Note: the PDK is modified. The flow below ran on IHP SG13G2 with a modified .lib file, in which the cells' delays, pin capacitances and power were randomly rescaled. The results are therefore not those of the original IHP SG13G2. The other PDK files (.lef, .gds, wire RC) are unchanged.

<file path="src/rtl/pc_gen.sv">
// rtl/pc_gen.sv - fetch-stage program counter generator with circular return-address stack
module pc_gen #(
  parameter int              XLEN       = 32,
  parameter logic [XLEN-1:0] RESET_VEC  = '0,
  parameter logic [XLEN-1:0] TRAP_VEC   = 'h80,
  parameter int              INST_BYTES = 4,
  parameter int              RAS_DEPTH  = 4
) (
  input  logic                         pc_clk,
  input  logic                         rst,
  input  logic                         stall,
  input  logic                         halt,
  input  logic                         trap_req,
  input  logic                         redirect_valid,
  input  logic [XLEN-1:0]              redirect_target,
  input  logic                         ras_push,
  input  logic [XLEN-1:0]              ras_push_addr,
  input  logic                         ret_pred,
  output logic [XLEN-1:0]              pc_out,
  output logic                         pc_valid,
  output logic [$clog2(RAS_DEPTH):0]   ras_count,
  output logic                         ras_empty
);

  localparam int PW = $clog2(RAS_DEPTH);
  localparam int CW = PW + 1;

  localparam logic [1:0] ST_BOOT = 2'd0;
  localparam logic [1:0] ST_RUN  = 2'd1;
  localparam logic [1:0] ST_HALT = 2'd2;

  logic [1:0]      state_q, state_d;
  logic [XLEN-1:0] pc_q, pc_d;
  logic            pc_valid_q, pc_valid_d;
  logic [PW-1:0]   ras_ptr_q, ras_ptr_d;
  logic [CW-1:0]   ras_count_q, ras_count_d;
  logic [XLEN-1:0] ras_mem_q [RAS_DEPTH];
  logic [XLEN-1:0] ras_mem_d [RAS_DEPTH];

  logic            do_push;
  logic            do_pop;
  logic            ras_clear;
  logic            ras_has_entry;
  logic [PW-1:0]   ptr_inc;
  logic [PW-1:0]   ptr_dec;

  assign ras_has_entry = (ras_count_q != '0);
  assign ptr_inc       = ras_ptr_q + PW'(1);
  assign ptr_dec       = ras_ptr_q - PW'(1);

  // Next-PC selection and state transitions; trap and redirect dominate halt/stall.
  always_comb begin
    state_d    = state_q;
    pc_d       = pc_q;
    pc_valid_d = pc_valid_q;
    do_push    = 1'b0;
    do_pop     = 1'b0;
    ras_clear  = 1'b0;
    case (state_q)
      ST_BOOT: begin
        state_d    = ST_RUN;
        pc_valid_d = 1'b1;
      end
      ST_RUN: begin
        if (trap_req) begin
          pc_d      = TRAP_VEC;
          ras_clear = 1'b1;
        end else if (redirect_valid) begin
          pc_d = redirect_target;
        end else if (halt) begin
          state_d    = ST_HALT;
          pc_valid_d = 1'b0;
        end else if (!stall) begin
          do_push = ras_push;
          if (ret_pred && ras_has_entry) begin
            do_pop = 1'b1;
            pc_d   = ras_mem_q[ras_ptr_q];
          end else begin
            pc_d = pc_q + XLEN'(INST_BYTES);
          end
        end
      end
      ST_HALT: begin
        if (trap_req) begin
          pc_d       = TRAP_VEC;
          ras_clear  = 1'b1;
          state_d    = ST_RUN;
          pc_valid_d = 1'b1;
        end else if (redirect_valid) begin
          pc_d       = redirect_target;
          state_d    = ST_RUN;
          pc_valid_d = 1'b1;
        end
      end
      default: begin
        state_d    = ST_BOOT;
        pc_valid_d = 1'b0;
      end
    endcase
  end

  // RAS bookkeeping: a push paired with a pop overwrites the current top in place.
  always_comb begin
    ras_ptr_d   = ras_ptr_q;
    ras_count_d = ras_count_q;
    for (int i = 0; i < RAS_DEPTH; i++) begin
      ras_mem_d[i] = ras_mem_q[i];
    end
    if (ras_clear) begin
      ras_ptr_d   = '0;
      ras_count_d = '0;
    end else if (do_push && do_pop) begin
      ras_mem_d[ras_ptr_q] = ras_push_addr;
    end else if (do_push) begin
      ras_mem_d[ptr_inc] = ras_push_addr;
      ras_ptr_d          = ptr_inc;
      if (ras_count_q != CW'(RAS_DEPTH)) begin
        ras_count_d = ras_count_q + CW'(1);
      end
    end else if (do_pop) begin
      ras_ptr_d   = ptr_dec;
      ras_count_d = ras_count_q - CW'(1);
    end
  end

  // Control and PC registers with asynchronous reset.
  always_ff @(posedge pc_clk or posedge rst) begin
    if (rst) begin
      state_q     <= ST_BOOT;
      pc_q        <= RESET_VEC;
      pc_valid_q  <= 1'b0;
      ras_ptr_q   <= '0;
      ras_count_q <= '0;
    end else begin
      state_q     <= state_d;
      pc_q        <= pc_d;
      pc_valid_q  <= pc_valid_d;
      ras_ptr_q   <= ras_ptr_d;
      ras_count_q <= ras_count_d;
    end
  end

  // RAS storage keeps its contents across reset; only pointer and count reset.
  always_ff @(posedge pc_clk) begin
    for (int i = 0; i < RAS_DEPTH; i++) begin
      ras_mem_q[i] <= ras_mem_d[i];
    end
  end

  assign pc_out    = pc_q;
  assign pc_valid  = pc_valid_q;
  assign ras_count = ras_count_q;
  assign ras_empty = !ras_has_entry;

endmodule

</file>
<file path="config.mk">
export PLATFORM = ihp-sg13g2
export DESIGN_NAME = pc_gen
export DESIGN_NICKNAME = d
export VERILOG_FILES = /design/src/rtl/pc_gen.sv
export SDC_FILE = /design/constraint.sdc
export NUM_CORES = 1
export LEC_CHECK = 0
export BUFFER_PORTS_ARGS = -buffer_cell sg13g2_buf_2
export CAP_MARGIN = 20
export CORE_UTILIZATION = 40
export CTS_BUF_LIST = sg13g2_buf_16
export CTS_CLUSTER_DIAMETER = 100
export DETAILED_ROUTE_END_ITERATION = 10
export GPL_TIMING_DRIVEN = 0
export LIB_FILES = /design/modified/sg13g2_stdcell_typ_1p20V_25C.lib
export PLACE_DENSITY = 0.64
export SLEW_MARGIN = 20
export SYNTH_ARGS = -nofsm -noshare
export SYNTH_HDL_FRONTEND = slang
export SYNTH_SLANG_ARGS = --single-unit
</file>
<file path="constraint.sdc">
create_clock -name pc_clk -period 2.3 [get_ports pc_clk]
set_input_delay 0.23 -clock pc_clk [delete_from_list [all_inputs] [get_ports pc_clk]]
set_output_delay 0.23 -clock pc_clk [all_outputs]
set_load 0.005 [all_outputs]
</file>
<file path="ihp-sg13g2_excerpts/config.mk">
# Some lines of ihp-sg13g2/config.mk
# The design's config.mk overrides what is set with ?=.
export DONT_USE_CELLS += \
sg13g2_lgcp_1 \
sg13g2_sighold \
sg13g2_slgcp_1 \
sg13g2_dfrbp_2
export IO_PLACER_V ?= Metal2
export IO_PLACER_H ?= Metal3
export CORE_MARGIN ?= 17.5
export PLACE_DENSITY ?= 0.65
export MIN_ROUTING_LAYER    ?= Metal2
export MAX_ROUTING_LAYER    ?= Metal5
</file>
<file path="ihp-sg13g2_excerpts/tech.lef">
# Some lines of ihp-sg13g2/lef/sg13g2_tech.lef
LAYER Metal1
  TYPE ROUTING ;
  DIRECTION HORIZONTAL ;
  PITCH 0.42 ;
  WIDTH 0.16 ;
END Metal1
LAYER Metal2
  TYPE ROUTING ;
  DIRECTION VERTICAL ;
  PITCH 0.48 ;
  WIDTH 0.20 ;
END Metal2
LAYER Metal3
  TYPE ROUTING ;
  DIRECTION HORIZONTAL ;
  PITCH 0.42 ;
  WIDTH 0.20 ;
END Metal3
LAYER Metal4
  TYPE ROUTING ;
  DIRECTION VERTICAL ;
  PITCH 0.48 ;
  WIDTH 0.20 ;
END Metal4
LAYER Metal5
  TYPE ROUTING ;
  DIRECTION HORIZONTAL ;
  PITCH 0.42 ;
  WIDTH 0.20 ;
END Metal5
# Some lines of ihp-sg13g2/lef/sg13g2_stdcell.lef
SITE CoreSite
  CLASS CORE ;
  SIZE 0.48 BY 3.78 ;
END CoreSite
</file>
<file path="ihp-sg13g2_excerpts/setRC.tcl">
# Some lines of ihp-sg13g2/setRC.tcl
# Resistance in kohm and capacitance in pF, per um of wire. Final timing uses extracted values instead.
set_layer_rc -layer Metal2 -resistance 2.53519E-03 -capacitance 1.69121E-04
set_layer_rc -layer Metal3 -resistance 1.54329E-03 -capacitance 1.82832E-04
set_layer_rc -layer Metal4 -resistance 6.31424E-04 -capacitance 1.66454E-04
set_layer_rc -layer Metal5 -resistance 6.84051E-04 -capacitance 8.57431E-05
set_wire_rc -signal -resistance 2.07259E-03 -capacitance 1.73072E-04
set_wire_rc -clock -resistance 2.48603E-03 -capacitance 1.44812E-04
</file>
<file path="ihp-sg13g2_excerpts/modified/cells.lib">
/* Modified .lib (not the original IHP SG13G2 values) */
/* An excerpt, not the whole library; the values are the modified ones that the flow read. Cells:
   for some kinds of gate, the type with the most total area after synthesis (run 1). It also covers
   part of the worst setup path after layout (run 1). Some of that path's arcs have their delay
   table, with only the index points near the path's slews and loads. The other tables are samples,
   cut to their first index points. Everything else is left out. */
/* /design/modified/sg13g2_stdcell_typ_1p20V_25C.lib (modified) */
library (sg13g2_stdcell_typ_1p20V_25C) {
  delay_model : table_lookup;
  capacitive_load_unit (1,pf);
  leakage_power_unit : "1pW";
  time_unit : "1ns";
  voltage_unit : "1V";
  nom_voltage : 1.2;
  power_lut_template (POWER_7x7ds1) {
    variable_1 : input_transition_time;
    variable_2 : total_output_net_capacitance;
  }
  lu_table_template (TIMING_DELAY_7x7ds1) {
    variable_1 : input_net_transition;
    variable_2 : total_output_net_capacitance;
  }
  power_lut_template (passive_POWER_7x1ds1) {
    variable_1 : input_transition_time;
  }
  cell (sg13g2_a221oi_1) {
    area : 14.5152;
    cell_leakage_power : 172.063;
    pin (Y) {
      direction : "output";
      function : "!((A1*A2)+(B1*B2)+C1)";
      timing () {
        related_pin : "A1";
        timing_sense : negative_unate;
        timing_type : combinational;
        cell_rise (TIMING_DELAY_7x7ds1) {
          index_1 ("0.0186, 0.0966");
          index_2 ("0.001, 0.0234");
          values ( \
            "0.0971789, 0.279689", \
            "0.122975, 0.307398" \
          );
        }
      }
    }
    pin (A1) {
      direction : "input";
      capacitance : 0.00338187;
      rise_capacitance : 0.00335302;
      fall_capacitance : 0.00341071;
    }
    pin (A2) {
      direction : "input";
      capacitance : 0.00342282;
      rise_capacitance : 0.00347787;
      fall_capacitance : 0.00336778;
    }
    pin (B1) {
      direction : "input";
      capacitance : 0.00333396;
      rise_capacitance : 0.00332448;
      fall_capacitance : 0.00334345;
    }
    pin (B2) {
      direction : "input";
      capacitance : 0.00344347;
      rise_capacitance : 0.00351718;
      fall_capacitance : 0.00336977;
    }
    pin (C1) {
      direction : "input";
      capacitance : 0.00325573;
      rise_capacitance : 0.00334404;
      fall_capacitance : 0.00316741;
    }
  }
  cell (sg13g2_and2_1) {
    area : 9.072;
    cell_leakage_power : 100.455;
    pin (X) {
      direction : "output";
      function : "(A*B)";
    }
    pin (A) {
      direction : "input";
      capacitance : 0.00361044;
      rise_capacitance : 0.00361301;
      fall_capacitance : 0.00360785;
    }
    pin (B) {
      direction : "input";
      capacitance : 0.00360129;
      rise_capacitance : 0.00367709;
      fall_capacitance : 0.00352549;
    }
  }
  cell (sg13g2_and4_1) {
    area : 14.5152;
    pin (X) {
      direction : "output";
      function : "(A*B*C*D)";
      timing () {
        related_pin : "B";
        timing_sense : positive_unate;
        timing_type : combinational;
        cell_rise (TIMING_DELAY_7x7ds1) {
          index_1 ("0.0966, 0.174");
          index_2 ("0.001, 0.0234");
          values ( \
            "0.166469, 0.254978", \
            "0.191394, 0.281451" \
          );
        }
      }
    }
    pin (A) {
      direction : "input";
      capacitance : 0.00336507;
      rise_capacitance : 0.00334609;
      fall_capacitance : 0.00338406;
    }
    pin (B) {
      direction : "input";
      capacitance : 0.00354402;
      rise_capacitance : 0.00359297;
      fall_capacitance : 0.00349506;
    }
    pin (C) {
      direction : "input";
      capacitance : 0.00353749;
      rise_capacitance : 0.00359966;
      fall_capacitance : 0.00347532;
    }
    pin (D) {
      direction : "input";
      capacitance : 0.00354879;
      rise_capacitance : 0.00362437;
      fall_capacitance : 0.00347321;
    }
  }
  cell (sg13g2_buf_2) {
    area : 9.072;
    cell_leakage_power : 141.605;
    pin (X) {
      direction : "output";
      function : "A";
      timing () {
        related_pin : "A";
        timing_sense : positive_unate;
        timing_type : combinational;
        cell_rise (TIMING_DELAY_7x7ds1) {
          index_1 ("0.0186, 0.0966, 0.174");
          index_2 ("0.001, 0.0468");
          values ( \
            "0.0723281, 0.162801", \
            "0.120626, 0.212493", \
            "0.151876, 0.245653" \
          );
        }
      }
    }
    pin (A) {
      direction : "input";
      capacitance : 0.00301215;
      rise_capacitance : 0.00306245;
      fall_capacitance : 0.00296185;
    }
  }
  cell (sg13g2_dfrbpq_1) {
    area : 48.9888;
    cell_leakage_power : 612.619;
    pin (Q) {
      direction : "output";
      function : "IQ";
      timing () {
        related_pin : "CLK";
        timing_sense : non_unate;
        timing_type : rising_edge;
        cell_rise (TIMING_DELAY_7x7ds1) {
          index_1 ("0.0186, 0.0966, 0.174");
          index_2 ("0.001, 0.0234");
          values ( \
            "0.182885, 0.259221", \
            "0.226843, 0.303851", \
            "0.256876, 0.333742" \
          );
        }
      }
    }
    pin (CLK) {
      direction : "input";
      capacitance : 0.00337901;
      rise_capacitance : 0.00362261;
      fall_capacitance : 0.00309481;
      internal_power () {
        rise_power (passive_POWER_7x1ds1) {
          index_1 ("0.0186, 0.0966, 0.174");
          values ( \
            "0.0178958, 0.01727, 0.0173128" \
          );
        }
      }
    }
    pin (D) {
      direction : "input";
      capacitance : 0.00173194;
      rise_capacitance : 0.00171963;
      fall_capacitance : 0.00174426;
    }
    pin (RESET_B) {
      direction : "input";
      capacitance : 0.00620573;
      rise_capacitance : 0.00621784;
      fall_capacitance : 0.00619562;
    }
    ff (IQ,IQN) {
      clear : "RESET_B'";
      clocked_on : "CLK";
      next_state : "D";
    }
  }
  cell (sg13g2_inv_1) {
    area : 5.4432;
    cell_leakage_power : 46.6224;
    pin (Y) {
      direction : "output";
      function : "!(A)";
      timing () {
        related_pin : "A";
        timing_sense : negative_unate;
        timing_type : combinational;
        cell_rise (TIMING_DELAY_7x7ds1) {
          index_1 ("0.0186, 0.0966, 0.174");
          index_2 ("0.001, 0.0234, 0.039");
          values ( \
            "0.0197421, 0.081501, 0.123012", \
            "0.0382401, 0.122284, 0.165448", \
            "0.0474809, 0.154589, 0.202788" \
          );
        }
      }
    }
    pin (A) {
      direction : "input";
      capacitance : 0.0030395;
      rise_capacitance : 0.00309435;
      fall_capacitance : 0.00298465;
    }
  }
  cell (sg13g2_mux2_1) {
    area : 18.144;
    cell_leakage_power : 167.511;
    pin (X) {
      direction : "output";
      function : "(!S*A0)+(S*A1)";
      timing () {
        related_pin : "A0";
        timing_sense : positive_unate;
        timing_type : combinational;
        cell_rise (TIMING_DELAY_7x7ds1) {
          index_1 ("0.0186, 0.0966");
          index_2 ("0.001, 0.0234, 0.039");
          values ( \
            "0.0668757, 0.126655, 0.16423", \
            "0.0969375, 0.156998, 0.194655" \
          );
        }
      }
      internal_power () {
        related_pin : "S";
        rise_power (POWER_7x7ds1) {
          index_1 ("0.0186, 0.0966, 0.174");
          index_2 ("0.001, 0.0234");
          values ( \
            "0.00816909, 0.00851163", \
            "0.00808689, 0.00841206", \
            "0.00805881, 0.00832026" \
          );
        }
      }
    }
    pin (A0) {
      direction : "input";
      capacitance : 0.00280836;
      rise_capacitance : 0.00285124;
      fall_capacitance : 0.00276546;
    }
    pin (A1) {
      direction : "input";
      capacitance : 0.00291346;
      rise_capacitance : 0.00295617;
      fall_capacitance : 0.00287074;
    }
    pin (S) {
      direction : "input";
      capacitance : 0.00510081;
      rise_capacitance : 0.00514756;
      fall_capacitance : 0.00505407;
    }
  }
  cell (sg13g2_nand3_1) {
    area : 9.072;
    cell_leakage_power : 94.1596;
    pin (Y) {
      direction : "output";
      function : "!(A*B*C)";
    }
    pin (A) {
      direction : "input";
      capacitance : 0.00394528;
      rise_capacitance : 0.00399456;
      fall_capacitance : 0.00389601;
    }
    pin (B) {
      direction : "input";
      capacitance : 0.004123;
      rise_capacitance : 0.00426743;
      fall_capacitance : 0.00397858;
    }
    pin (C) {
      direction : "input";
      capacitance : 0.00408146;
      rise_capacitance : 0.00424734;
      fall_capacitance : 0.00391558;
    }
  }
  cell (sg13g2_nand4_1) {
    area : 10.8864;
    pin (Y) {
      direction : "output";
      function : "!(A*B*C*D)";
      timing () {
        related_pin : "D";
        timing_sense : negative_unate;
        timing_type : combinational;
        cell_fall (TIMING_DELAY_7x7ds1) {
          index_1 ("0.0186, 0.0966, 0.174");
          index_2 ("0.001, 0.0234, 0.039");
          values ( \
            "0.0920815, 0.289588, 0.425617", \
            "0.120761, 0.321883, 0.458313", \
            "0.140415, 0.347914, 0.484941" \
          );
        }
      }
    }
    pin (A) {
      direction : "input";
      capacitance : 0.00393331;
      rise_capacitance : 0.00397638;
      fall_capacitance : 0.00389022;
    }
    pin (B) {
      direction : "input";
      capacitance : 0.00412417;
      rise_capacitance : 0.00425656;
      fall_capacitance : 0.00399176;
    }
    pin (C) {
      direction : "input";
      capacitance : 0.00414983;
      rise_capacitance : 0.00429964;
      fall_capacitance : 0.00400002;
    }
    pin (D) {
      direction : "input";
      capacitance : 0.0041091;
      rise_capacitance : 0.00427614;
      fall_capacitance : 0.00394207;
    }
  }
  cell (sg13g2_nor4_1) {
    area : 10.8864;
    cell_leakage_power : 71.8285;
    pin (Y) {
      direction : "output";
      function : "!(A+B+C+D)";
      timing () {
        related_pin : "A";
        timing_sense : negative_unate;
        timing_type : combinational;
        cell_rise (TIMING_DELAY_7x7ds1) {
          index_1 ("0.174, 0.3294");
          index_2 ("0.001, 0.0234, 0.039");
          values ( \
            "0.167493, 0.453661, 0.648909", \
            "0.191881, 0.489887, 0.685757" \
          );
        }
      }
    }
    pin (A) {
      direction : "input";
      capacitance : 0.00436065;
      rise_capacitance : 0.0043105;
      fall_capacitance : 0.00441079;
    }
    pin (B) {
      direction : "input";
      capacitance : 0.00438438;
      rise_capacitance : 0.00437105;
      fall_capacitance : 0.0043977;
    }
    pin (C) {
      direction : "input";
      capacitance : 0.0043396;
      rise_capacitance : 0.00435981;
      fall_capacitance : 0.00431938;
    }
    pin (D) {
      direction : "input";
      capacitance : 0.00413558;
      rise_capacitance : 0.00426971;
      fall_capacitance : 0.00400147;
    }
  }
  cell (sg13g2_o21ai_1) {
    area : 9.072;
    cell_leakage_power : 82.316;
    pin (Y) {
      direction : "output";
      function : "!((A1+A2)*B1)";
      timing () {
        related_pin : "A2";
        timing_sense : negative_unate;
        timing_type : combinational;
        cell_fall (TIMING_DELAY_7x7ds1) {
          index_1 ("0.174, 0.3294, 0.6408");
          index_2 ("0.001, 0.0234");
          values ( \
            "0.0775294, 0.203582", \
            "0.0930109, 0.251535", \
            "0.109082, 0.323864" \
          );
        }
      }
      internal_power () {
        related_pin : "B1";
        rise_power (POWER_7x7ds1) {
          index_1 ("0.0186, 0.0966, 0.174");
          index_2 ("0.001, 0.0234, 0.039");
          values ( \
            "0.00182971, 0.00238457, 0.00237633", \
            "0.00166401, 0.00212956, 0.00217166", \
            "0.00182421, 0.00197327, 0.00212059" \
          );
        }
      }
    }
    pin (A1) {
      direction : "input";
      capacitance : 0.0032704;
      rise_capacitance : 0.00336025;
      fall_capacitance : 0.00318055;
    }
    pin (A2) {
      direction : "input";
      capacitance : 0.00324038;
      rise_capacitance : 0.00342171;
      fall_capacitance : 0.00305905;
    }
    pin (B1) {
      direction : "input";
      capacitance : 0.00311334;
      rise_capacitance : 0.00320063;
      fall_capacitance : 0.00302605;
    }
  }
  cell (sg13g2_or4_1) {
    area : 14.5152;
    cell_leakage_power : 78.1887;
    pin (X) {
      direction : "output";
      function : "(A+B+C+D)";
      timing () {
        related_pin : "A";
        timing_sense : positive_unate;
        timing_type : combinational;
        cell_rise (TIMING_DELAY_7x7ds1) {
          index_1 ("0.0186, 0.0966");
          index_2 ("0.001, 0.0234, 0.039");
          values ( \
            "0.0695765, 0.141307, 0.186817", \
            "0.113949, 0.185522, 0.231048" \
          );
        }
      }
    }
    pin (A) {
      direction : "input";
      capacitance : 0.00323481;
      rise_capacitance : 0.00325127;
      fall_capacitance : 0.00321835;
    }
    pin (B) {
      direction : "input";
      capacitance : 0.00312144;
      rise_capacitance : 0.00316531;
      fall_capacitance : 0.00307757;
    }
    pin (C) {
      direction : "input";
      capacitance : 0.00308049;
      rise_capacitance : 0.00314421;
      fall_capacitance : 0.00301677;
    }
    pin (D) {
      direction : "input";
      capacitance : 0.00297786;
      rise_capacitance : 0.00310821;
      fall_capacitance : 0.00284751;
    }
  }
  cell (sg13g2_tiehi) {
    area : 7.2576;
    cell_leakage_power : 54.5821;
    pin (L_HI) {
      direction : "output";
      function : "1";
    }
  }
  cell (sg13g2_xnor2_1) {
    area : 14.5152;
    cell_leakage_power : 116.86;
    pin (Y) {
      direction : "output";
      function : "!(A^B)";
      timing () {
        related_pin : "B";
        timing_sense : non_unate;
        timing_type : combinational;
        cell_rise (TIMING_DELAY_7x7ds1) {
          index_1 ("0.174, 0.3294");
          index_2 ("0.001, 0.0234");
          values ( \
            "0.136985, 0.368231", \
            "0.172296, 0.456432" \
          );
        }
      }
    }
    pin (A) {
      direction : "input";
      capacitance : 0.00674615;
      rise_capacitance : 0.00678598;
      fall_capacitance : 0.00670632;
    }
    pin (B) {
      direction : "input";
      capacitance : 0.00610597;
      rise_capacitance : 0.00613153;
      fall_capacitance : 0.00608041;
    }
  }
}
</file>
(results with the modified .lib)
# Word-level counts from Yosys, hierarchy flattened
# Memory sizes are Yosys's and may differ from the RTL's.
# Cells that the tools add are included.
[totals]
reg_bits = 40
ram_bits = 128
input_bits = 72
out_inout_bits = 37
wordCells = 93
memories = 1
[op_classes]
add_sub_neg = 5
magnitude_cmp = 4
eq_ne = 11
muxes = 51
n_bitwise = 2
reduce_logical = 14
[mem_list]
columns = ["memory", "words", "width", "read_ports", "rd_ports_with_merged_regs", "write_ports", "line", "rtl"]
rows = [
  ["ras_mem_q", 4, 32, 5, 0, 4, "37", "logic [XLEN-1:0] ras_mem_q [RAS_DEPTH];"],
]
[op_table]
columns = ["operator", "count"]
rows = [
  ["$mux W128", 3],
  ["$mux W32", 9],
  ["$bwmux W128", 2],
  ["$demux W32 S2", 2],
  ["$pmux W32 S2", 1],
  ["$add A32 B3 Y32 const B", 1],
  ["$mux W1", 18],
  ["$mux W2", 9],
  ["$mux W3", 5],
  ["$ne A2 B2 Y1 const B", 4],
  ["$ne A4 B4 Y1 const B", 2],
  ["$reduce_and A4 Y1", 2],
  ["$ge A3 B3 Y1 const B", 2],
  ["$lt A3 B1 Y1 const B", 2],
  ["$ne A3 B3 Y1 const B", 2],
  ["$not A2 Y3", 2],
  ["$pmux W2 S3", 1],
  ["$reduce_bool A3 Y1", 2],
  ["$logic_and A1 B1 Y1", 4],
  ["$add A3 B1 Y3 const B", 1],
  ["$ne A3 B1 Y1 const B", 1],
  ["$pmux W1 S3", 1],
  ["$reduce_and A3 Y1", 1],
  ["$sub A3 B1 Y3 const B", 1],
  ["9 further kinds", 9],
]

# Longest topological paths before layout
# Gate-level depths: netlist (run 1).
[logic_depth]
word_depth = 12
depth_mapped = 10
mapped_depth_nobuf = 6

# Worst setup path after synthesis (run 1)
# No wires, ideal clock.
[synth_timing]
path_type = "register to register"
from = "register ras_count_q[0] (netlist: ras_count[0])"
to = "memory ras_mem_q[1][10]"
setup_ns = 0.141
arrival_time_ns = 1.522
t_required_ns = 2.159
slack_ns = 0.638
path_stages_with_launch = 10
period_less_slack_ns = 1.662
path_cell_list = "dfrbpq_1 buf_4 or3_1 buf_4 inv_1 nor3_2 nor3_2 nor2b_2 buf_8 mux2_1"
[synth_rtl]
columns = ["item", "line", "rtl"]
rows = [
  ["start, declared", "36", "logic [CW-1:0] ras_count_q, ras_count_d;"],
  ["start signal, assigned", "139", "ras_count_q <= ras_count_d;"],
  ["end, declared", "37", ""],
]

# Worst setup path in the final report (run 1)
[layout_timing]
from = "register pc_q[2] (netlist: pc_out[2])"
to = "register pc_q[22] (netlist: pc_out[22])"
[layout_via]
elab_chain_cells = 7
[layout_lines]
columns = ["item", "line", "rtl"]
rows = [
  ["start, declared", "33", "logic [XLEN-1:0] pc_q, pc_d;"],
  ["start signal, assigned", "136", "pc_q <= pc_d;"],
  ["$add A32 B3 Y32", "79", "pc_d = pc_q + XLEN'(INST_BYTES);"],
  ["$mux W32", "75", "if (ret_pred && ras_has_entry) begin"],
  ["$mux W32", "73", "end else if (!stall) begin"],
  ["$mux W32", "70", "end else if (halt) begin"],
  ["$mux W32", "68", "end else if (redirect_valid) begin"],
  ["$mux W32", "65", "if (trap_req) begin"],
  ["$pmux W32 S2", "59", "case (state_q)"],
]
# No other way between the ends. The select of a mux whose other input is x is not followed.
# A chain may end at the register's enable or synchronous reset.

# The excerpt's cells in the synthesized netlist (run 1)
[synth_cell_usage]
columns = ["cell_type", "count", "area_um2"]
rows = [
  ["dfrbpq_1", 167, 8181.1],
  ["mux2_1", 136, 2467.6],
  ["o21ai_1", 41, 372.0],
  ["a221oi_1", 18, 261.3],
  ["and2_1", 24, 217.7],
  ["xnor2_1", 15, 217.7],
  ["nand3_1", 23, 208.7],
  ["nand4_1", 18, 196.0],
  ["buf_2", 21, 190.5],
  ["nor4_1", 14, 152.4],
  ["inv_1", 15, 81.6],
  ["and4_1", 3, 43.5],
  ["or4_1", 2, 29.0],
  ["tiehi", 1, 7.3],
  ["other types (22)", 202, 2953.2],
  ["all cells", 700, 15579.6],
]

# Cell delays on the worst setup path of the routed design (run 1)
# With extracted wires. A load is pins plus wire; the timer also models wire resistance, so a delay can differ from the table's value at that load.
[layout_path_start]
path_type = "register to register"
launch_clock_arrival_ns = 0.4029
[layout_path_arcs]
columns = ["cell_type", "pins", "edges", "input_wire_delay_ns", "input_slew_ns", "fanout", "output_load_pF", "cell_delay_ns", "out_arrival_ns"]
rows = [
  ["dfrbpq_1", "CLK to Q", "rise to rise", 0.0000, 0.0278, 2, 0.0075, 0.2103, 0.6132],
  ["buf_2", "A to X", "rise to rise", 0.0000, 0.0476, 7, 0.0431, 0.1734, 0.7866],
  ["and4_1", "B to X", "rise to rise", 0.0010, 0.1247, 2, 0.0153, 0.2323, 1.0199],
  ["nand4_1", "D to Y", "rise to fall", 0.0003, 0.0914, 3, 0.0299, 0.3757, 1.3958],
  ["buf_4", "A to X", "fall to fall", 0.0004, 0.3926, 3, 0.0264, 0.2442, 1.6404],
  ["buf_1", "A to X", "fall to fall", 0.0006, 0.0626, 8, 0.0472, 0.2321, 1.8731],
  ["nor4_1", "A to Y", "fall to rise", 0.0010, 0.1942, 1, 0.0094, 0.2791, 2.1532],
  ["xnor2_1", "B to Y", "rise to rise", 0.0001, 0.2474, 1, 0.0090, 0.2449, 2.3982],
  ["o21ai_1", "A2 to Y", "rise to fall", 0.0001, 0.1953, 1, 0.0030, 0.0914, 2.4897],
]
[layout_capture]
arrival_time_ns = 2.4897
t_required_ns = 2.5623
slack_ns = 0.0726

(results with the modified .lib)
==> metrics.yaml, run 1 <==
status: "complete, but fails checks"
violations: "max-fanout violations"
relSlewSlack_pct: 77.3
cts_sinks: 167
synth_area_leader_cell: "dfrbpq_1"
antenna_cells: 0
ys_ff_latch: 167
drtPass1Iterations: 5
antenna_found_initial: 0
dp_hpwl_um: 27200
die_w_um: 232
pwr-share-comb_pct: 11.8
start_util_pct: 41.1
core_mm2: 0.0379
setup.worst_path.start: "pc_out[2]$_DFFE_PP0P_"
grt_max_degree: 17
vias_per_cell: 6.22
endpoint_kind: "flip-flop"
critical_path_class: "reg2reg"
overflow: 0
seq_area_frac_synth_pct: 52.5
clk_latency_ps: 420
place.gp.congestion: 0.476
crit_chain: "buf_2, and4_1, nand4_1, buf_4, buf_1, nor4_1, xnor2_1, o21ai_1"
numCtsBuffers: 49
p_int_uw: 11300
cp-start-kind: "flip-flop"
p_switching_uw: 2290
slowest_stage: "nand4_1"
dp.cells: 981
arrival_ps: 2490
globalRouteTotalUtil_pct: 8.60
synth_comb_area_leader: "multiplexers"
fmax_ghz: 0.449
ir_drop_uv: 8810
cts_root_buffer: "buf_16"
die_h_um: 232
grt_pass1_vias: 6835
p_sw_share_pct: 16.8
avgRoutedWirePerCell_um: 33.5
synth_simple_gate_area_share_pct: 10.4
drv_fanout: 1
yosys.area_share.xor_xnor_pct: 2.05
fin_util_pct: 53.8
fp.dieArea_mm2: 0.0540
grt_pass1_wl_um: 51900
required_ps: 2560
drc: 0
n_tap_cell: 0
critPathMaxStageDelay_ps: 380
muxShareOfSynthArea_pct: 23.7
path_delay_family: "simple AND/OR/NAND/NOR gates"
p_leak_uw: 1.17
power_frac_seq_pct: 58.7
hold_viol_final: 0
setup_viol: 0
n_fill_cell: 1973
tightestPinTransition_ps: 570
r2r_start: "pc_out[2]$_DFFE_PP0P_"
pwr-share-clk_pct: 29.5
layout-drive-gt1-share_pct: 21.2
nets: 1122
cts_tree: "done"
yosysWarnings: 1
area_growth_pct: 31.0
hp-class: "in2reg"
instances_no_fill: 1055
synth_compound_area_share_pct: 6.61
synth.cell_area_mm2: 0.0156
yosys.area.top_type_share_pct: 52.5
synthesis.instances: 700
vias: 6567
crit_fanout: 8
row_count: 51
hp-start: "ras_push_addr[2]"
finalClockSkew_ps: 16.6
cts-htree-levels: 5
multi_input_area_mm2: 0.00668
finalCritPeriodShare_pct: 96.8
ys_top_cells_by_area: "dfrbpq_1 53%, mux2_1 16%, mux4_1 7.8%"
cap_violations: 0
regArea_mm2: 0.00818
drt_wl_total_um: 35300
drtAntennaViolNets: 0
finalMaxSlewViolations: 0
portBuffers: 106
power.density_mw_per_mm2: 665
clockBufferDepth: 3
first_iter_violations: 341
path_buf_inv: 3
clk_pin_slew_ps: 30
io_pins: 109
avgSynthCellArea_um2: 22.3
ys_types: 36
fin_crit_ps: 2230
grt_setup_unrepaired: "no"
-- cells in the mapped netlist, drive strengths merged --
master and number:
buf 62, mux4 32, or2 3, a21oi 19, xor2 7, xnor2 15, inv 15, a221oi 18
and3 2, nor2 18, or4 2, nand4 18, and4 3, nor2b 9, nand3b 6, nand2 24
nor3 9, a22oi 16, o21ai 41, or3 2, mux2 136, nor4 16, tiehi 1, nand3 23
a21o 4, and2 24, nand2b 8, dfrbpq 167
-- power groups by stage --
stage                     Combinational [uW]  Clock, uW  Sequential, uW
after floorplan                         1140          0            7950
final                                   1600       4010            7960
after detailed placement                1580          0            8030
after global placement                  1520          0            8020
after global routing                    1740       4170            8010
after CTS                               1600       4030            7970
-- layer usage --
layer | vias up | track usage (%) | routed length, um
Metal1 | 3331 | - | -
Metal4 | 0 | 0 | 985
Metal2 | 3069 | 20.5 | 17800
Metal5 | - | 0 | 0
Metal3 | 167 | 14.5 | 16600
-- logic make-up after synthesis --
family,Yosys count
and+or+nand+nor,167
other,1
DFF,167
xor gates and xnor gates,22
muxes,168
buffers and inverters,77
AOI/OAI and AO/OA,98
-- metrics by stage --
step | total power [uW] | hold slack (ps) | TNS [ps] | cell area (um2) | setup slack (ps)
global route | 13900 | 6.00 | 0 | 20400 | 5.49
CTS | 13600 | 20.7 | 0 | 20100 | 1.42
detailed placement | 9610 | 331 | -9310 | 17800 | -202
global placement | 9550 | 329 | 0 | 17500 | 237
floorplan | 9090 | 319 | 0 | 16500 | 638
finish | 13600 | 55.7 | 0 | 20400 | 72.6
-- placed cells by master, fill, tap and decap left out, types with 6 or more instances in the layout --
| master | count |
|---|---|
| nor4_1 | 13 |
| nand3b_1 | 6 |
| tiehi | 128 |
| dlygate4sd3_1 | 16 |
| xnor2_1 | 15 |
| a22oi_1 | 16 |
| buf_2 | 141 |
| o21ai_1 | 41 |
| buf_4 | 16 |
| nand4_1 | 18 |
| nor2_1 | 16 |
| a221oi_1 | 18 |
| nand2_1 | 22 |
| xor2_1 | 7 |
| inv_1 | 21 |
| and2_1 | 24 |
| buf_16 | 49 |
| nand3_1 | 23 |
| nand2b_1 | 8 |
| a21oi_1 | 19 |
| nor3_1 | 6 |
| mux2_1 | 136 |
| nor2b_1 | 6 |
| mux4_1 | 32 |
| buf_1 | 57 |
| dfrbpq_1 | 167 |
-- worst register-to-register path, stage by stage (launching register included) --
cell and delay [ps]:
dfrbpq_1 210, buf_2 170, and4_1 230, nand4_1 380, buf_4 240, buf_1 230, nor4_1 280, xnor2_1 250
o21ai_1 90
-- flip-flops by register name (all words and copies together) (netlist names) --
register,cells
state_q,1
pc_valid,1
ras_ptr_q,2
pc_out,32
ras_count,3
ras_mem_q,128
-- path summary, 6_finish.rpt --
| check | slack [ps] | cells after the start | end |
|---|---|---|---|
| max reg2reg | 70 | 8 | pc_out[22]$_DFFE_PP0P_ |
| min | 60 | 2 | ras_mem_q[2][2]$_DFFE_PP_ |
| max in group asynchronous | 1420 | 4 | pc_out[8]$_DFFE_PP0P_ |
| min in group asynchronous | 360 | 3 | state_q[1]$_DFFE_PP0P_ |
| max | 70 | 8 | pc_out[22]$_DFFE_PP0P_ |
| min reg2reg | 340 | 1 | ras_mem_q[1][2]$_DFFE_PP_ |
-- area by class of cell --
type,instances,area share [%]
buffer,62,3.17
inverter,15,0.409
multi-input combinational,455,32.7
tie,128,4.55
sequential,167,40.1
clock buffer,49,10.9
timing repair buffer,172,8.00
clock inverter,7,0.187
-- what timing repair did --
action                                 in CTS  in global routing
hold buffers                                0                 16
resized for setup                          16                  8
setup buffers                               2                  0
endpoints found under the hold margin       0                 50
pin swaps                                   0                  1
setup endpoints to repair                 120                 97
cloned                                      0                  0
(Power assumes the default switching activity.)
==> inputs of run 2 (changes only) <==
- SETUP_SLACK_MARGIN: unset -> 0.1
(results with the modified .lib)
==> metrics.yaml, run 2 (same netlist as run 1, synthesis figures left out) <==
p_leak_uw: 1.18
cts_tree: "done"
ff2ff_setup_slack_ps: 180
rr_endpoint: "ras_mem_q[1][18]$_DFFE_PP_"
cts-htree-levels: 5
start_util_pct: 41.1
status: "complete, but fails checks"
nets: 1112
r2r_start: "ras_count[0]$_DFFE_PP0P_"
reg2reg_depth: 10
drv_fanout: 1
largest_reg_flops: 128
drtPass1Iterations: 5
tightestPinTransition_ps: 465
globalRouteTotalUtil_pct: 8.60
drc: 0
drtAntennaViolNets: 0
violations: "max-fanout violations"
final_common_cell: "dfrbpq_1"
endpoint_kind: "flip-flop"
hp-class: "in2reg"
row_count: 51
fmax_ghz: 0.471
cts_sinks: 167
fin_crit_ps: 2120
numCtsBuffers: 49
hold-path-endpoint: "ras_mem_q[1][25]$_DFFE_PP_"
vias: 6526
setup_viol: 0
die_h_um: 232
grt_pass1_vias: 6837
antenna_found_initial: 0
finalMaxSlewViolations: 0
clk_pin_slew_ps: 30
clk_latency_ps: 410
hold_buffers: 0
io_pins: 109
die_w_um: 232
critical_path_class: "reg2reg"
finalWorstSetupSlack_ps: 175
vias_per_cell: 6.24
antenna_cells: 0
hold_viol_final: 0
dp_hpwl_um: 27200
drt_wl_total_um: 35300
finalClockSkew_ps: 7.04
cts_root_buffer: "buf_16"
power.density_mw_per_mm2: 670
grt_setup_unrepaired: "yes"
first_iter_violations: 376
finalPower_uw: 13600
dr_wl_metal3_um: 16600
relSlewSlack_pct: 81.5
place.gp.congestion: 0.476
cap_violations: 0
portBuffers: 106
finalCritPeriodShare_pct: 92.4
hp-start: "ras_push_addr[25]"
clockBufferDepth: 3
crit_fanout: 8
grt_pass1_wl_um: 51900
post-place-ws_ps: -202
area_growth_pct: 30.0
n_tap_cell: 0
final_cell_mix: "167 x dfrbpq_1, 143 x buf_2, 136 x mux2_1, 128 x tiehi, 56 x buf_1"
core_mm2: 0.0379
hold_depth: 2
grt_max_degree: 17
required_ps: 2570
wl_metal2_um: 17600
top_register: "ras_mem_q"
cp-start-kind: "flip-flop"
arrival_ps: 2390
setup_tns_ps: 0
avgRoutedWirePerCell_um: 33.8
layout-drive-gt1-share_pct: 22.2
ir_drop_uv: 7350
overflow: 0
fp.dieArea_mm2: 0.0540
route.metal4.wl_um: 1060
-- run 2: cell count changes in the layout (fill, tap and decap cells not counted), sizes merged --
cell | before | now
buf | 267 | 273
dlygate4sd3 | 16 | 0
-- run 2: routing by layer --
metal	GRT usage [%]	vias up	share of wire, %
Metal2	20.5	3051	50
Metal3	14.5	156	47
Metal1	-	3317	-
Metal4	0	2	3.0
Metal5	0	-	0.0028
-- run 2: critical path, stage by stage (launching register included) --
cell	delay (ps)
dfrbpq_1	220
buf_4	130
buf_2	170
or3_1	130
buf_4	180
a21oi_2	120
nor3_2	200
nor2b_2	300
buf_8	180
buf_1	190
mux2_1	170
-- run 2: where the power goes --
part	switching (uW)	internal, uW
Clock	1310	2690
Sequential	231	7730
Combinational	750	852
Total	2290	11300
-- run 2: per-stage QoR --
stage	utilization [%]	hold WS (ps)	instances	instance area (um2)
6_report	53.4	53.9	1045	20300
5_1_grt	53.4	10.2	1045	20300
4_1_cts	53.1	20.7	1040	20200
3_5_place_dp	46.9	331	981	17800
3_3_place_gp	46.0	329	933	17500
2_1_floorplan	-	319	827	16500
-- run 2: repair_timing --
action,4_1_cts,5_1_grt
endpoints found under the setup margin,123,110
setup buffers,3,5
pin swaps,0,2
resized for setup,20,17
-- run 2: area by class of cell --
| cell class | count | area [um2] |
|---|---|---|
| repair buffers | 162 | 1460 |
| flip-flops and latches | 167 | 8180 |
| clock inverters | 7 | 38.1 |
| inverters | 15 | 87.1 |
| multi-input cells | 455 | 6690 |
| clock buffers | 49 | 2220 |
| tie cells | 128 | 929 |
| fillers | 1976 | 17700 |
| plain buffers | 62 | 648 |
-- run 2: worst max-delay path by stage --
stage	from	to	slack, ps	depth (start not counted)
after global routing	ras_count[0]$_DFFE_PP0P_	ras_mem_q[1][18]$_DFFE_PP_	90	11
after global placement	ras_ptr_q[0]$_DFFE_PP0P_	pc_out[21]$_DFFE_PP0P_	240	6
after detailed placement	ras_count[0]$_DFFE_PP0P_	ras_mem_q[1][19]$_DFFE_PP_	-200	11
after floorplan	ras_count[0]$_DFFE_PP0P_	ras_mem_q[1][10]$_DFFE_PP_	640	9
after CTS	ras_ptr_q[1]$_DFFE_PP0P_	pc_out[15]$_DFFE_PP0P_	100	7
final	ras_count[0]$_DFFE_PP0P_	ras_mem_q[1][18]$_DFFE_PP_	180	10
==> inputs of run 3 (changes only) <==
- RECOVER_POWER: unset -> 25
(results with the modified .lib)
==> metrics.yaml, run 3 (same netlist as run 1, synthesis figures left out) <==
nets: 1112
instances_no_fill: 1045
fmax_ghz: 0.472
first_iter_violations: 390
arrival_ps: 2390
core_mm2: 0.0379
fin_crit_ps: 2120
vias_per_cell: 6.23
n_tap_cell: 0
dr_wl_metal3_um: 16700
cts_tree: "done"
dp.cells: 981
cts_root_buffer: "buf_16"
final_area_mm2: 0.0202
hp-class: "in2reg"
start_util_pct: 41.1
final_cell_mix: "167 x dfrbpq_1, 136 x mux2_1, 128 x tiehi, 127 x buf_2, 72 x buf_1"
overflow: 0
grt_pass1_wl_um: 51900
largest_reg_flops: 128
top_register: "ras_mem_q"
cp-start-kind: "flip-flop"
finalMaxSlewViolations: 0
hold_viol_final: 0
io_pins: 109
grt_max_degree: 17
p_leak_uw: 1.18
antenna_found_initial: 0
die_w_um: 232
cts_sinks: 167
setup_viol: 0
drt_wl_total_um: 35300
final_common_cell: "dfrbpq_1"
drtAntennaViolNets: 0
place.gp.congestion: 0.476
violations: "max-fanout violations"
finalClockSkew_ps: 7.65
top_layer: "Metal5"
dp_hpwl_um: 27200
numCtsBuffers: 49
die_h_um: 232
vias: 6511
portBuffers: 106
finalCritPeriodShare_pct: 92.1
required_ps: 2570
critical_path_class: "reg2reg"
grt_pass1_vias: 6837
clk_latency_ps: 410
crit_fanout: 8
row_count: 51
power.density_mw_per_mm2: 671
drc: 0
globalRouteTotalUtil_pct: 8.60
clockBufferDepth: 3
status: "complete, but fails checks"
drtPass1Iterations: 4
ir_drop_uv: 8330
grt_setup_unrepaired: "yes"
cts-htree-levels: 5
avgRoutedWirePerCell_um: 33.8
tightestPinTransition_ps: 423
drv_fanout: 1
cap_violations: 0
setup_tns_ps: 0
fin_util_pct: 53.3
endpoint_kind: "flip-flop"
clk_pin_slew_ps: 30
layout-drive-gt1-share_pct: 20.7
antenna_cells: 0
place_area_mm2: 0.0178
relSlewSlack_pct: 83.1
area_growth_pct: 29.8
fp.dieArea_mm2: 0.0540
n_fill_cell: 1982
wl_metal2_um: 17700
route.metal4.wl_um: 920
[run 3: cell count changes in the layout (fill, tap and decap cells not counted)]
cell,before,now
buf_2,143,127
buf_1,56,72
[run 3: where the power goes]
group          internal, uW  switching, uW
Sequential             7730            231
Clock                  2690           1310
Combinational           844            749
[run 3: layout make-up]
class                   instances  area [um2]  share of cell area, %
multi-input cells             455        6690                   33.1
tie cells                     128         929                   4.59
repair buffers                162        1440                   7.10
plain buffers                  62         646                   3.19
flip-flops and latches        167        8180                   40.4
clock buffers                  49        2220                   11.0
inverters                      15        87.1                  0.431
clock inverters                 7        38.1                  0.188
[run 3: timing repair]
action	4_1_cts	5_1_grt
gates resized for setup	20	17
setup buffers	3	5
endpoints found under the setup margin	123	110
pin swaps	0	2
hold buffers	0	0
[run 3: metal layers]
metal	global-route usage, %	vias up
Metal1	-	3314
Metal2	20.5	3050
Metal3	14.5	145
Metal4	0	2
Metal5	0	-
[run 3: critical path: stages (launching register included)]
cell and delay, ps:
dfrbpq_1 220, buf_4 130, buf_2 170, or3_1 130, buf_4 180, a21oi_2 120, nor3_2 200, nor2b_2 300
buf_8 180, buf_1 190, mux2_1 170
[run 3: final timing paths]
check / depth (start not counted) / endpoint / from / slack [ps]
max: 10 / ras_mem_q[1][18]$_DFFE_PP_ / ras_count[0]$_DFFE_PP0P_ / 180
min: 2 / ras_mem_q[1][25]$_DFFE_PP_ / ras_push_addr[25] / 50
max reg2reg: 10 / ras_mem_q[1][18]$_DFFE_PP_ / ras_count[0]$_DFFE_PP0P_ / 180
min reg2reg: 1 / ras_mem_q[1][2]$_DFFE_PP_ / ras_mem_q[1][2]$_DFFE_PP_ / 340
max in group asynchronous: 4 / pc_out[8]$_DFFE_PP0P_ / rst / 1390
min in group asynchronous: 3 / ras_count[1]$_DFFE_PP0P_ / rst / 370
[run 3: through the flow]
stage | hold slack (ps) | setup slack (ps) | power (uW)
after floorplan | 319 | 638 | 9090
after global placement | 329 | 237 | 9550
after detailed placement | 331 | -202 | 9610
after CTS | 20.7 | 101 | 13600
after global routing | 10.2 | 80.7 | 13900
final | 52.7 | 181 | 13600
